==> config.mk <==
export PLATFORM = ihp-sg13g2
export DESIGN_NAME = mac_host_sequencer_flat
export DESIGN_NICKNAME = d
export VERILOG_FILES = /design/src/rtl/mac_host_if.sv /design/src/rtl/mac_host_sequencer.sv /design/src/flat_wrapper.sv
export SDC_FILE = /design/constraint.sdc
export NUM_CORES = 1
export LEC_CHECK = 0
export ABC_AREA = 0
export BUFFER_PORTS_ARGS = -buffer_cell sg13g2_buf_2
export CORE_ASPECT_RATIO = 0.6
export CORE_MARGIN = 20
export CORE_UTILIZATION = 48
export CTS_CLUSTER_SIZE = 7
export DETAILED_ROUTE_END_ITERATION = 10
export PLACE_DENSITY = 0.87
export SKIP_CTS_REPAIR_TIMING = 1
export SYNTH_ARGS = -nofsm -noshare
export SYNTH_HDL_FRONTEND = slang
export SYNTH_SLANG_ARGS = --single-unit
==> constraint.sdc <==
create_clock -name i_clk -period 1.5 [get_ports i_clk]
set_clock_uncertainty 0.15 [all_clocks]
set_input_delay 0.075 -clock i_clk [delete_from_list [all_inputs] [get_ports i_clk]]
set_output_delay 0.075 -clock i_clk [all_outputs]
set_load 0.005 [all_outputs]
==> src/rtl/mac_host_if.sv <==
// Host stream, result stream and MAC pin bundle between the host logic and the MAC sequencer.
// The sequencer connects through the slave modport; the host and MAC side connect through master.
interface mac_host_if;
  logic        in_valid;
  logic        in_ready;
  logic [7:0]  in_a;
  logic [7:0]  in_b;
  logic        in_last;
  logic [23:0] res_data;
  logic        res_valid;
  logic        res_ready;
  logic        busy;
  logic [7:0]  mac_ui;
  logic        mac_load_en;
  logic [1:0]  mac_read_sel;
  logic        mac_clr_acc;
  logic [7:0]  mac_uo;

  modport slave (
    input  in_valid, in_a, in_b, in_last, res_ready, mac_uo,
    output in_ready, res_data, res_valid, busy,
    output mac_ui, mac_load_en, mac_read_sel, mac_clr_acc
  );

  modport master (
    output in_valid, in_a, in_b, in_last, res_ready, mac_uo,
    input  in_ready, res_data, res_valid, busy,
    input  mac_ui, mac_load_en, mac_read_sel, mac_clr_acc
  );
endinterface

==> src/rtl/mac_host_sequencer.sv <==
// Host-side sequencer for the byte-serial 8x8 signed MAC: loads operand pairs, reads back
// the 24-bit accumulator at batch end and presents it as one result. All outputs registered.
module mac_host_sequencer #(
  parameter int DRAIN_CYCLES  = 1,
  parameter bit CLR_PER_BATCH = 1'b1
) (
  input logic       i_clk,
  input logic       i_rst,
  mac_host_if.slave bus
);

  localparam int DW = (DRAIN_CYCLES > 1) ? $clog2(DRAIN_CYCLES) : 1;

  typedef enum logic [2:0] {
    S_IDLE, S_CLEAR, S_LOAD, S_DRAIN, S_READ, S_RESP
  } state_t;

  state_t      r_state;
  logic [7:0]  r_a;
  logic [7:0]  r_b;
  logic        r_last;
  logic [1:0]  r_ptr;
  logic [1:0]  r_rd_idx;
  logic [DW-1:0] r_drain;
  logic        r_batch_first;
  logic        r_in_ready;
  logic        r_busy;
  logic        r_res_valid;
  logic [23:0] r_res_data;
  logic [7:0]  r_mac_ui;
  logic        r_mac_load_en;
  logic [1:0]  r_mac_read_sel;
  logic        r_mac_clr_acc;

  assign bus.in_ready     = r_in_ready;
  assign bus.busy         = r_busy;
  assign bus.res_valid    = r_res_valid;
  assign bus.res_data     = r_res_data;
  assign bus.mac_ui       = r_mac_ui;
  assign bus.mac_load_en  = r_mac_load_en;
  assign bus.mac_read_sel = r_mac_read_sel;
  assign bus.mac_clr_acc  = r_mac_clr_acc;

  always_ff @(posedge i_clk or posedge i_rst) begin
    if (i_rst) begin
      r_state        <= S_IDLE;
      r_a            <= '0;
      r_b            <= '0;
      r_last         <= 1'b0;
      r_ptr          <= '0;
      r_rd_idx       <= '0;
      r_drain        <= '0;
      r_batch_first  <= 1'b1;
      r_in_ready     <= 1'b1;
      r_busy         <= 1'b0;
      r_res_valid    <= 1'b0;
      r_res_data     <= '0;
      r_mac_ui       <= '0;
      r_mac_load_en  <= 1'b0;
      r_mac_read_sel <= '0;
      r_mac_clr_acc  <= 1'b0;
    end else begin
      case (r_state)
        S_IDLE: begin
          if (bus.in_valid) begin
            r_a        <= bus.in_a;
            r_b        <= bus.in_b;
            r_last     <= bus.in_last;
            r_in_ready <= 1'b0;
            r_busy     <= 1'b1;
            if (r_batch_first && CLR_PER_BATCH) begin
              r_state       <= S_CLEAR;
              r_mac_clr_acc <= 1'b1;
            end else begin
              r_state       <= S_LOAD;
              r_mac_load_en <= 1'b1;
              r_mac_ui      <= bus.in_a;
            end
          end
        end
        S_CLEAR: begin
          r_mac_clr_acc <= 1'b0;
          r_batch_first <= 1'b0;
          r_state       <= S_LOAD;
          r_mac_load_en <= 1'b1;
          r_mac_ui      <= r_a;
        end
        S_LOAD: begin
          // Trailing zero loads return the MAC operands to zero so only a*b accumulates.
          r_ptr <= r_ptr + 2'd1;
          case (r_ptr)
            2'd0: r_mac_ui <= r_b;
            2'd1: r_mac_ui <= 8'h00;
            2'd2: r_mac_ui <= 8'h00;
            default: begin
              r_mac_load_en <= 1'b0;
              r_mac_ui      <= 8'h00;
              if (r_last) begin
                r_state <= S_DRAIN;
                r_drain <= DW'(DRAIN_CYCLES - 1);
              end else begin
                r_state    <= S_IDLE;
                r_in_ready <= 1'b1;
                r_busy     <= 1'b0;
              end
            end
          endcase
        end
        S_DRAIN: begin
          if (r_drain == '0) begin
            r_state        <= S_READ;
            r_rd_idx       <= 2'd0;
            r_mac_read_sel <= 2'd0;
          end else begin
            r_drain <= r_drain - 1'b1;
          end
        end
        S_READ: begin
          case (r_rd_idx)
            2'd0:    r_res_data[7:0]   <= bus.mac_uo;
            2'd1:    r_res_data[15:8]  <= bus.mac_uo;
            default: r_res_data[23:16] <= bus.mac_uo;
          endcase
          if (r_rd_idx == 2'd2) begin
            r_state        <= S_RESP;
            r_res_valid    <= 1'b1;
            r_mac_read_sel <= 2'd0;
          end else begin
            r_rd_idx       <= r_rd_idx + 2'd1;
            r_mac_read_sel <= r_rd_idx + 2'd1;
          end
        end
        S_RESP: begin
          if (bus.res_ready) begin
            r_res_valid   <= 1'b0;
            r_batch_first <= 1'b1;
            r_state       <= S_IDLE;
            r_in_ready    <= 1'b1;
            r_busy        <= 1'b0;
          end
        end
        default: r_state <= S_IDLE;
      endcase
    end
  end

endmodule

==> src/flat_wrapper.sv <==
// flat-port wrapper written by rule: the top's interface ports become plain ports
module mac_host_sequencer_flat 
#(
  parameter int DRAIN_CYCLES  = 1,
  parameter bit CLR_PER_BATCH = 1'b1
)
  (i_clk, i_rst, bus_in_valid, bus_in_a, bus_in_b, bus_in_last, bus_res_ready, bus_mac_uo, bus_in_ready, bus_res_data, bus_res_valid, bus_busy, bus_mac_ui, bus_mac_load_en, bus_mac_read_sel, bus_mac_clr_acc);
  mac_host_if bus_i ();
  input logic i_clk;
  input logic i_rst;
  input wire logic [$bits(bus_i.in_valid)-1:0] bus_in_valid;
  input wire logic [$bits(bus_i.in_a)-1:0] bus_in_a;
  input wire logic [$bits(bus_i.in_b)-1:0] bus_in_b;
  input wire logic [$bits(bus_i.in_last)-1:0] bus_in_last;
  input wire logic [$bits(bus_i.res_ready)-1:0] bus_res_ready;
  input wire logic [$bits(bus_i.mac_uo)-1:0] bus_mac_uo;
  output wire logic [$bits(bus_i.in_ready)-1:0] bus_in_ready;
  output wire logic [$bits(bus_i.res_data)-1:0] bus_res_data;
  output wire logic [$bits(bus_i.res_valid)-1:0] bus_res_valid;
  output wire logic [$bits(bus_i.busy)-1:0] bus_busy;
  output wire logic [$bits(bus_i.mac_ui)-1:0] bus_mac_ui;
  output wire logic [$bits(bus_i.mac_load_en)-1:0] bus_mac_load_en;
  output wire logic [$bits(bus_i.mac_read_sel)-1:0] bus_mac_read_sel;
  output wire logic [$bits(bus_i.mac_clr_acc)-1:0] bus_mac_clr_acc;
  assign bus_i.in_valid = bus_in_valid;
  assign bus_i.in_a = bus_in_a;
  assign bus_i.in_b = bus_in_b;
  assign bus_i.in_last = bus_in_last;
  assign bus_i.res_ready = bus_res_ready;
  assign bus_i.mac_uo = bus_mac_uo;
  assign bus_in_ready = bus_i.in_ready;
  assign bus_res_data = bus_i.res_data;
  assign bus_res_valid = bus_i.res_valid;
  assign bus_busy = bus_i.busy;
  assign bus_mac_ui = bus_i.mac_ui;
  assign bus_mac_load_en = bus_i.mac_load_en;
  assign bus_mac_read_sel = bus_i.mac_read_sel;
  assign bus_mac_clr_acc = bus_i.mac_clr_acc;
  mac_host_sequencer #(.DRAIN_CYCLES(DRAIN_CYCLES), .CLR_PER_BATCH(CLR_PER_BATCH)) u_core (.i_clk(i_clk), .i_rst(i_rst), .bus(bus_i));
endmodule
After elaboration in Yosys (flattened, before gate mapping). Cells that the tools add are included.

Add/sub/neg operators: 3. Multiply operators: 0. Div/mod/pow operators: 0. Magnitude comparators: 0. Eq/ne operators: 19. Shifts and indexed selects: 0. Multiplexer cells: 41. Bitwise logic cells: 1. Reduce and logical (&&, ||, !) cells: 26.

Operators by type and width (count): $mux W8 (3); $pmux W8 S3 (1); $pmux W3 S6 (1); $mux W1 (17); $mux W3 (5); $reduce_and A3 Y1 (5); $ne A2 B2 Y1 const B (7); $reduce_and A2 Y1 (6); $mux W2 (5); $reduce_and A5 Y1 (2); $reduce_bool A2 Y1 (5); $pmux W1 S3 (3); $pmux W1 S2 (4); $pmux W2 S2 (2); $eq A3 B2 Y1 const B (2); $eq A3 B3 Y1 const B (2); $ne A2 B1 Y1 const B (3); $reduce_bool A3 Y1 (2); $add A2 B1 Y2 const B (2); $eq A2 B1 Y1 const B (2); $eq A2 B2 Y1 const B (2); $logic_not A2 Y1 (2); $reduce_and A4 Y1 (1); $eq A3 B1 Y1 const B (1); 5 further kinds (5).

Flip-flop bits (word level): 65. Bits in latches: 0. Bits in writable memories: 0. ROM bits: 0. Input bits: 29. Output and inout port bits: 39. Logic and storage cells: 108. Memories kept: 0.

Depth between registers and ports, before layout. Gate-level depths: netlist (run 1).

Depth in word-level cells: 4. Depth in mapped cells: 5. Mapped depth without buffers: 4.

Worst setup path before layout (run 1). Ideal clock, no wire load.

Path type: reg-to-reg. Start: register u_core.r_state[0]. End: register u_core.r_mac_ui[2], in the netlist u_core.bus.mac_ui[2]. Setup time: 0.130 ns. Data arrival time: 0.798 ns. Slack: 0.422 ns. Stages on the path, launching flop included: 6. Period minus slack after synthesis: 1.078 ns. Path through: dfrbpq_1 or2_1 o21ai_1 buf_2 nand2_1 o21ai_1.

Word-level cells in the longest chain between the ends: 3. Elaborated cells on any way between the ends: 8. Classes of those cells: eq/ne: 4; mux: 1; reduce/logical: 3.

Ends and longest elaborated chain: start, declared (line mac_host_sequencer.sv:18) `state_t r_state;`; start signal, assigned (line mac_host_sequencer.sv:46) `r_state <= S_IDLE;`; start signal, assigned (line mac_host_sequencer.sv:72) `r_state <= S_CLEAR;`; start signal, assigned (line mac_host_sequencer.sv:75) `r_state <= S_LOAD;`; $eq A3 B2 Y1, or another cell as far along (line mac_host_sequencer.sv:63) `case (r_state)`; $reduce_bool A3 Y1 (no line) / $ne A2 B2 Y1 (equally long branches); $reduce_and A3 Y1 (no line); end signal, assigned (line mac_host_sequencer.sv:77) `r_mac_ui <= bus.in_a;`; end signal, assigned (line mac_host_sequencer.sv:86) `r_mac_ui <= r_a;`; end signal, assigned (line mac_host_sequencer.sv:92) `2'd0: r_mac_ui <= r_b;`; end, declared (line mac_host_sequencer.sv:30) `logic [7:0] r_mac_ui;`.

Several ways; a longest one is shown, not always the timed one. A chain may end at the register's enable or synchronous reset.

Worst setup path after layout (run 1).
Start: register u_core.r_state[1]. End: register u_core.r_mac_ui[6], in the netlist u_core.bus.mac_ui[6].

Same word-level chain as after synthesis.

==> results by group, run 1 <==
Floorplan
  – Initial Util: 0.503
  – Die width: around 170 um
  – Core Box Area: roughly 9900 um^2
  – Die area: around 20,000 um^2
  – Row cnt: 20
  – Tap cells: 0
  – Die Y-Extent: roughly 120 um
  – I/O Pins: between 60 and 70

Clock network
  – Root Buffer Master: buf_4
  – # H-tree levels: 4
  – CTS tree: done
  – Clk sinks: 64
  – TritonCTS Buffers: 17
  – Later-pin clock latency in the skew report: about 0.33 ns
  – Clock slew at reported path FFs: about 0.030 ns
  – Clock buffer depth: 2

Drt
  – Routed wl Metal3: between 4000 and 5000 um
  – Metal4 WL: 84 um
  – Vias/cell: around 5.9
  – Post-Route WL: approximately 9800 um
  – Metal2 Wirelength: around 5000 um
  – Wire length per cell: 27.2 um
  – Initial DRT Pass Iterations: 4
  – Vias: between 2,000 and 2,500
  – Antenna-violating nets left: 0
  – Residual DRC: 0
  – First DRT Iteration DRCs: slightly below 80

Power
  – Clock share of power: 0.186
  – Sw Pwr: about 0.0015 W
  – VDD IR max: ~8.4 mV
  – Sequential power share: 0.559
  – Fraction of power spent switching nets: 0.228
  – Tot Pwr: 0.00673 W
  – Leak: ~260 nW
  – Cell-internal power: approximately 0.0052 W
  – Cell area power density: 1020 nW/um^2
  – Comb pwr share: 0.255

Layout
  – Fill count: 430
  – Commonest non-fill, non-tap cell in the layout: buf_2
  – Most frequent cells in the layout: buf_2 (70), dfrbpq_1 (64), mux2_1 (42)
  – # diodes: 0
  – Final instance area: roughly 6600 um^2
  – Util after Layout: 0.669
  – Nets: 390
  – Share of cells above drive strength 1: 0.253
  – FF+latch area: between 3000 and 4000 um^2
  – Multi-input gate area: around 1700 um^2
  – Area grow syn2layout: 32.8%

Timing
  – Max-fanout violation count: 1
  – Hold Vio Cnt, Final: 0
  – Sum of negative setup slack: 0 ns
  – Rel. slew slack: 0.908
  – Fmax: 759 MHz
  – Worst-margin pin slew: between 0.2 and 0.25 ns
  – Minimum clock period: about 1.3 ns
  – RSZ-0062 raised after global routing: false
  – Slew Viols, Final: 0
  – Fin crit share: 0.879
  – Final setup viols: 0

Critical path
  – CP max FO: 8
  – Crit path DAT: ~1.4 ns
  – CP required: roughly 1.6 ns
  – Crit Path Category: flip-flop to flip-flop
  – Crit start category: flip-flop
  – Crit end category: flip-flop

Min path
  – Worst hold path type: flip-flop to flip-flop

Global route
  – Number of global-route vias before repair: approximately 2,100
  – Gr usage total: 0.0663
  – First-pass GRT wire length: 14,600 um
  – Initial antenna violation count: 0
  – Largest net degree at the start of global routing: 17
  – Grt ovf: 0

Logic synthesis
  – Synth Net Count: 250
  – Sequential element share of the synthesized area: 0.629
  – Area of the mapped netlist: 4990 um^2
  – YS warnings: 1
  – Avg Cell Area, Syn: 22.6 um^2
  – Netlist cell types: 26
  – Seq cells post-synth: 64
  – Post-synthesis cell count: about 220

Placed design
  – Gpl congestion: around 0.5
  – Port bufs: 67
  – Placed cell area: just under 6000 um^2
  – HPWL after DPL: 7610 um

Run status
  – Failing checks: fanout limit
  – Status: complete, but fails checks

Job
  – Max cap viols: 0
## cell usage after synthesis
| master | n | area (um^2) |
|---|---|---|
| dfrbpq_1 | 64 | 3140 |
| mux2_1 | 42 | 762 |
| nand2_1 | 14 | 102 |
| o21ai_1 | 14 | 127 |
| a221oi_1 | 10 | 145 |
| a21oi_1 | 9 | 81.6 |
| inv_1 | 9 | 49.0 |
| and2_1 | 8 | 72.6 |
| nor2_1 | 7 | 50.8 |
| a22oi_1 | 5 | 54.2 |
| buf_2 | 5 | 45.4 |
| nor2b_1 | 5 | 45.4 |
| a21o_1 | 4 | 50.8 |
| buf_1 | 4 | 29.0 |
| nand2b_1 | 4 | 36.3 |
| nand3_1 | 4 | 36.3 |
| or2_1 | 3 | 27.2 |
| nand3b_1 | 2 | 25.4 |
| buf_4 | 1 | 14.5 |
| nand2b_2 | 1 | 14.5 |
| nand4_1 | 1 | 10.9 |
| nor2_2 | 1 | 10.9 |
| nor4_1 | 1 | 10.9 |
| nor4_2 | 1 | 21.8 |
| xnor2_1 | 1 | 14.5 |
| xor2_1 | 1 | 14.5 |
## worst paths after layout
path,start,end,slack [ns],cells after the start
max in group asynchronous,i_rst,u_core.bus.mac_ui[4],0.50,5
worst max register to register,u_core.r_state[1],u_core.bus.mac_ui[6],0.18,6
min in group asynchronous,i_rst,u_core.bus.res_data[5],0.21,3
worst min register to register,u_core.bus.mac_ui[5],u_core.bus.mac_ui[5],0.13,2
worst max-delay path,u_core.r_state[1],u_core.bus.mac_ui[6],0.18,6
worst min-delay path,u_core.bus.mac_ui[5],u_core.bus.mac_ui[5],0.13,2
## power by group through the flow
stage / combinational (W) / clock, W / sequential [W]
finish: 0.00172 / 0.00125 / 0.00376
detailed placement: 0.00167 / 0 / 0.00379
CTS: 0.00168 / 0.00127 / 0.00377
global route: 0.00188 / 0.00134 / 0.00383
global placement: 0.00162 / 0 / 0.00377
floorplan: 0.000989 / 0 / 0.00371
## worst max-delay path: stages (launching register included)
cell,delay [ns]
dfrbpq_1,0.21
buf_1,0.13
or2_1,0.13
o21ai_1,0.21
buf_1,0.22
nand2_1,0.09
o21ai_1,0.04
## sequential cells by signal, indices dropped and copies added (netlist names)
name	flops
u_core.bus.mac_load_en	1
u_core.bus.res_data	24
u_core.r_b	8
u_core.bus.mac_read_sel	2
u_core.r_last	1
u_core.bus.mac_clr_acc	1
u_core.bus.res_valid	1
u_core.bus.mac_ui	8
u_core.r_state	3
u_core.r_batch_first	1
u_core.r_rd_idx	2
u_core.bus.in_ready	1
u_core.r_a	8
u_core.bus.busy	1
u_core.r_ptr	2
## final cells by class
type                    count  area share
clock buffers              17      0.0592
repair buffers            131       0.201
multi-input cells         138       0.259
inverters                   9     0.00767
flip-flops and latches     64       0.473
## stage by stage
stage / cells / setup slack (ns) / hold WS, ns
finish: 359 / 0.182 / 0.133
global route: 359 / 0.0710 / 0.122
CTS: 331 / 0.208 / -0.226
detailed placement: 314 / 0.222 / 0.119
global placement: 314 / 0.290 / 0.117
floorplan: 221 / 0.422 / 0.0511
## layer usage
layer / part of all wire / vias to the layer above / track usage
Metal1: - / 1124 / -
Metal2: 0.51 / 968 / 0.152
Metal3: 0.48 / 23 / 0.117
Metal4: 0.0086 / 0 / 0
Metal5: 0 / - / 0
## cell families after synthesis
logic type,Yosys count,share of synthesized area
muxes,42,0.153
DFF,64,0.629
and+or+nand+nor,52,0.0931
AOI/OAI and AO/OA,42,0.0920
buffers and inverters,19,0.0276
xor gates and xnor gates,2,0.00582
(Power assumes the default switching activity.)
==> run 2, diff against run 1 <==
--- a/config.mk
+++ b/config.mk
@@ -8,10 +8,11 @@
 export ABC_AREA = 0
 export BUFFER_PORTS_ARGS = -buffer_cell sg13g2_buf_2
 export CORE_ASPECT_RATIO = 0.6
-export CORE_MARGIN = 20
+export CORE_MARGIN = 25
 export CORE_UTILIZATION = 48
 export CTS_CLUSTER_SIZE = 7
 export DETAILED_ROUTE_END_ITERATION = 10
+export GPL_TIMING_DRIVEN = 0
 export PLACE_DENSITY = 0.87
 export SKIP_CTS_REPAIR_TIMING = 1
 export SYNTH_ARGS = -nofsm -noshare
==> results by group, run 2 (synthesis results as in run 1) <==
Global route
  – Gr usage total: 0.0628
  – First-pass GRT wire length: about 16,000 um
  – Initial antenna violation count: 0
  – Grt ovf: 0
  – Largest net degree at the start of global routing: 17
  – Number of global-route vias before repair: between 2,000 and 2,500

Drt
  – Vias/cell: about 6.1
  – Residual DRC: 0
  – First DRT Iteration DRCs: 74
  – Antenna-violating nets left: 0
  – Wire length per cell: around 31 um
  – Vias: roughly 2,200
  – Post-Route WL: 10,900 um
  – Metal2 Wirelength: approximately 5600 um
  – Routed wl Metal3: 5020 um
  – Initial DRT Pass Iterations: 4
  – Metal4 WL: roughly 270 um
  – Top layer in use: Metal4

Placed design
  – HPWL after DPL: 8230 um
  – Port bufs: between 60 and 70
  – Gpl congestion: just over 0.5

Critical path
  – Crit start category: flip-flop
  – CP max FO: 8
  – Setup crit end: u_core.r_a[7]
  – CP required: roughly 1.6 ns
  – Crit-path leading delay family: buffers and inverters
  – Reg2reg end: u_core.r_a[7]
  – Worst setup path startpoint: u_core.r_state[0]
  – Crit Path Category: flip-flop to flip-flop
  – Crit Reg-Reg Startpoint: u_core.r_state[0]
  – Crit path DAT: 1.49 ns
  – Highest cell delay on the worst timing path: roughly 0.26 ns
  – Crit path cell chain: nor2_2 -> nand3b_1 -> buf_2 -> buf_4 -> buf_4 -> buf_2 -> mux2_1
  – CP Buf/Inv Count: 4
  – Crit end category: flip-flop
  – Register-to-register setup slack: around 0.075 ns
  – Reg2Reg Depth: 7
  – Slowest cell on crit path: dfrbpq_1
  – Crit path depth: 7

Timing
  – Fin crit share: 0.950
  – Fmax: 702 MHz
  – RSZ-0062 raised after global routing: false
  – Hold Slack: about 0.02 ns
  – Hold Vio Cnt, Final: 0
  – Slew Viols, Final: 0
  – Rel. slew slack: 0.807
  – Final setup viols: 0
  – Sum of negative setup slack: 0 ns
  – Worst-margin pin slew: 0.483 ns
  – Minimum clock period: 1.43 ns
  – Max-fanout violation count: 1

Layout
  – # diodes: 0
  – Commonest non-fill, non-tap cell in the layout: buf_2
  – Share of cells above drive strength 1: 0.283
  – Most frequent cells in the layout: buf_2 (78), dfrbpq_1 (64), mux2_1 (42)
  – Area grow syn2layout: 33.3%
  – Nets: 388
  – Fill count: 416
  – Util after Layout: 0.671
  – Max reg flops: 24

Run status
  – Status: complete, but fails checks
  – Failing checks: fanout limit

Floorplan
  – Core Box Area: between 9000 and 10,000 um^2
  – Die area: between 20,000 and 25,000 um^2
  – Tap cells: 0
  – I/O Pins: 68
  – Initial Util: 0.503
  – Row cnt: 20
  – Die width: about 180 um
  – Die Y-Extent: between 100 and 150 um

Job
  – Max cap viols: 0

Clock network
  – TritonCTS Buffers: 17
  – # H-tree levels: 4
  – Clk sinks: between 60 and 70
  – Later-pin clock latency in the skew report: between 0.3 and 0.4 ns
  – Clock buffer depth: 2
  – CTS tree: done
  – Root Buffer Master: buf_4
  – Clock slew at reported path FFs: ~0.030 ns

Power
  – Cell area power density: 1030 nW/um^2
  – Leak: approximately 270 nW
  – VDD IR max: 10.7 mV

Min path
  – Worst hold path type: primary input to async pin
run 2: routing by layer:
metal   GRT usage  vias to the layer above
Metal4    0.00219                        0
Metal2      0.153                     1002
Metal3      0.103                       70
Metal5          0                        -
Metal1          -                     1109
run 2: cell type report:
| cell class | count | area, um^2 | area share |
|---|---|---|---|
| flip-flops and latches | 64 | 3140 | 0.472 |
| inverters | 9 | 50.8 | 0.00764 |
| clock buffers | 17 | 392 | 0.0590 |
| repair buffers | 119 | 1270 | 0.191 |
| plain buffers | 10 | 88.9 | 0.0134 |
| multi-input cells | 138 | 1710 | 0.258 |
run 2: worst min-delay path by stage:
stage / to / cells past startpoint
2_1_floorplan: u_core.r_state[0] / 2
3_3_place_gp: u_core.r_b[2] / 2
3_5_place_dp: u_core.r_b[2] / 2
4_1_cts: u_core.r_b[6] / 2
5_1_grt: u_core.r_rd_idx[0] / 3
6_report: u_core.r_rd_idx[0] / 3
run 2: power breakdown:
part           internal, W  switching (W)
Clock             0.000801       0.000445
Combinational      0.00103       0.000824
Sequential         0.00344       0.000327
Total              0.00527        0.00160
run 2: worst register-to-register path, stage by stage, from the launching register on:
cell      delay (ns)
dfrbpq_1        0.26
nor2_2          0.12
nand3b_1        0.07
buf_2           0.11
buf_4           0.14
buf_4           0.11
buf_2           0.16
mux2_1          0.20
run 2: stage by stage:
stage	setup slack (ns)	total power (W)	cells	cell area, um^2
after floorplan	0.422	0.00470	221	4990
after global placement	0.169	0.00536	288	5600
after detailed placement	-0.153	0.00549	307	5740
after CTS	-0.167	0.00676	324	6130
after global routing	0.00321	0.00721	357	6650
final	0.0746	0.00687	357	6650
==> run 3, diff against run 2 <==
--- a/config.mk
+++ b/config.mk
@@ -13,6 +13,7 @@
 export CTS_CLUSTER_SIZE = 7
 export DETAILED_ROUTE_END_ITERATION = 10
 export GPL_TIMING_DRIVEN = 0
+export MAX_ROUTING_LAYER = Metal4
 export PLACE_DENSITY = 0.87
 export SKIP_CTS_REPAIR_TIMING = 1
 export SYNTH_ARGS = -nofsm -noshare
==> results by group, run 3 (synthesis results as in run 1) <==
Timing
  – Final setup viols: 0
  – Fmax: ~700 MHz
  – RSZ-0062 raised after global routing: false
  – Max-fanout violation count: 1
  – Final Worst Setup Slack: 0.0689 ns
  – Minimum clock period: about 1.4 ns
  – Sum of negative setup slack: 0 ns
  – Worst-margin pin slew: about 0.47 ns
  – Rel. slew slack: 0.811
  – Slew Viols, Final: 0
  – Hold Vio Cnt, Final: 0
  – Fin crit share: 0.954

Critical path
  – Crit path cell chain: nor2_2 -> nand3b_1 -> buf_2 -> buf_4 -> buf_4 -> buf_2 -> mux2_1
  – CP required: between 1.5 and 2 ns
  – CP max FO: 8
  – Crit end category: flip-flop
  – Worst setup path startpoint: u_core.r_state[0]
  – Crit Reg-Reg Startpoint: u_core.r_state[0]
  – Crit path DAT: 1.49 ns
  – Crit start category: flip-flop
  – Crit Path Category: flip-flop to flip-flop
  – Slowest cell on crit path: dfrbpq_1
  – Highest cell delay on the worst timing path: 0.26 ns

Drt
  – First DRT Iteration DRCs: 83
  – Wire length per cell: 30.6 um
  – Residual DRC: 0
  – Post-Route WL: between 10,000 and 15,000 um
  – Initial DRT Pass Iterations: 4
  – Antenna-violating nets left: 0
  – Vias: roughly 2,200
  – Vias/cell: ~6.1

Clock network
  – # H-tree levels: 4
  – Root Buffer Master: buf_4
  – Clock slew at reported path FFs: about 0.03 ns
  – Clk sinks: 64
  – CTS tree: done
  – Later-pin clock latency in the skew report: 0.33 ns
  – TritonCTS Buffers: 17
  – Clock buffer depth: 2

Run status
  – Status: complete, but fails checks
  – Failing checks: fanout limit

Floorplan
  – Core Box Area: about 9900 um^2
  – Tap cells: 0
  – Initial Util: 0.503
  – Die area: roughly 23,000 um^2
  – Die width: roughly 180 um
  – Die Y-Extent: ~130 um
  – Row cnt: 20
  – I/O Pins: 68

Power
  – Tot Pwr: just under 0.007 W
  – VDD IR max: approximately 11 mV
  – Cell area power density: ~1000 nW/um^2
  – Leak: between 200 and 300 nW

Global route
  – Largest net degree at the start of global routing: 17
  – Gr usage total: 0.0878
  – Number of global-route vias before repair: roughly 2,200
  – Initial antenna violation count: 0
  – First-pass GRT wire length: about 16,000 um
  – Grt ovf: 0

Layout
  – Max reg flops: 24
  – Non-Filler Instances: 357
  – Most frequent cells in the layout: buf_2 (79), dfrbpq_1 (64), mux2_1 (42)
  – Fill count: 415
  – Share of cells above drive strength 1: 0.286
  – Nets: about 390
  – Commonest non-fill, non-tap cell in the layout: buf_2
  – # diodes: 0
  – Area grow syn2layout: 33.3%

Placed design
  – Port bufs: 67
  – DP Worst Slack: -0.153 ns
  – Cell count after placement: slightly above 300
  – Gpl congestion: 0.636
  – HPWL after DPL: 8230 um

Min path
  – Worst hold path type: primary input to async pin

Job
  – Max cap viols: 0
==> run 3: power by group <==
part	switching, W	internal [W]
Clock	0.000445	0.000801
Sequential	0.000326	0.00344
Combinational	0.000825	0.00103
==> run 3: worst paths after layout <==
kind | endpoint | slack [ns] | cells past startpoint
setup / recovery | u_core.r_a[7] | 0.07 | 7
hold / removal | u_core.r_rd_idx[1] | 0.02 | 3
setup reg to reg | u_core.r_a[7] | 0.07 | 7
hold reg to reg | u_core.bus.mac_ui[2] | 0.13 | 2
max in group asynchronous | u_core.r_a[2] | 0.58 | 5
min in group i_clk | u_core.bus.mac_ui[2] | 0.13 | 2
==> run 3: layout make-up <==
class / instances / area (um^2) / share of cell area
buffer: 10 / 88.9 / 0.0134
clock buffer: 17 / 392 / 0.0589
inverter: 9 / 50.8 / 0.00764
multi-input combinational: 138 / 1710 / 0.258
sequential: 64 / 3140 / 0.471
timing repair buffer: 119 / 1270 / 0.191
==> run 3: worst max-delay path, delay by kind of cell, from the launching register on <==
family	cells	cell delay, ns
flops	1	0.26
mux	1	0.20
simple gates	2	0.19
buf+inv	4	0.52
==> run 3: through the flow <==
stage / util / hold WS [ns] / instance area, um^2
detailed placement: 0.579 / 0.118 / 5740
finish: 0.671 / 0.0173 / 6650
global placement: 0.565 / 0.116 / 5600
global route: 0.671 / 0.0448 / 6650
floorplan: - / 0.0511 / 4990
CTS: 0.618 / -0.226 / 6130
==> run 3: per-layer routing <==
layer   routed length, um  GRT usage  vias to the layer above
Metal1                  -          -                     1111
Metal2               5610      0.152                      994
Metal3               4990      0.103                       64
Metal4                331    0.00259                        0
Metal5                  0          -                        -
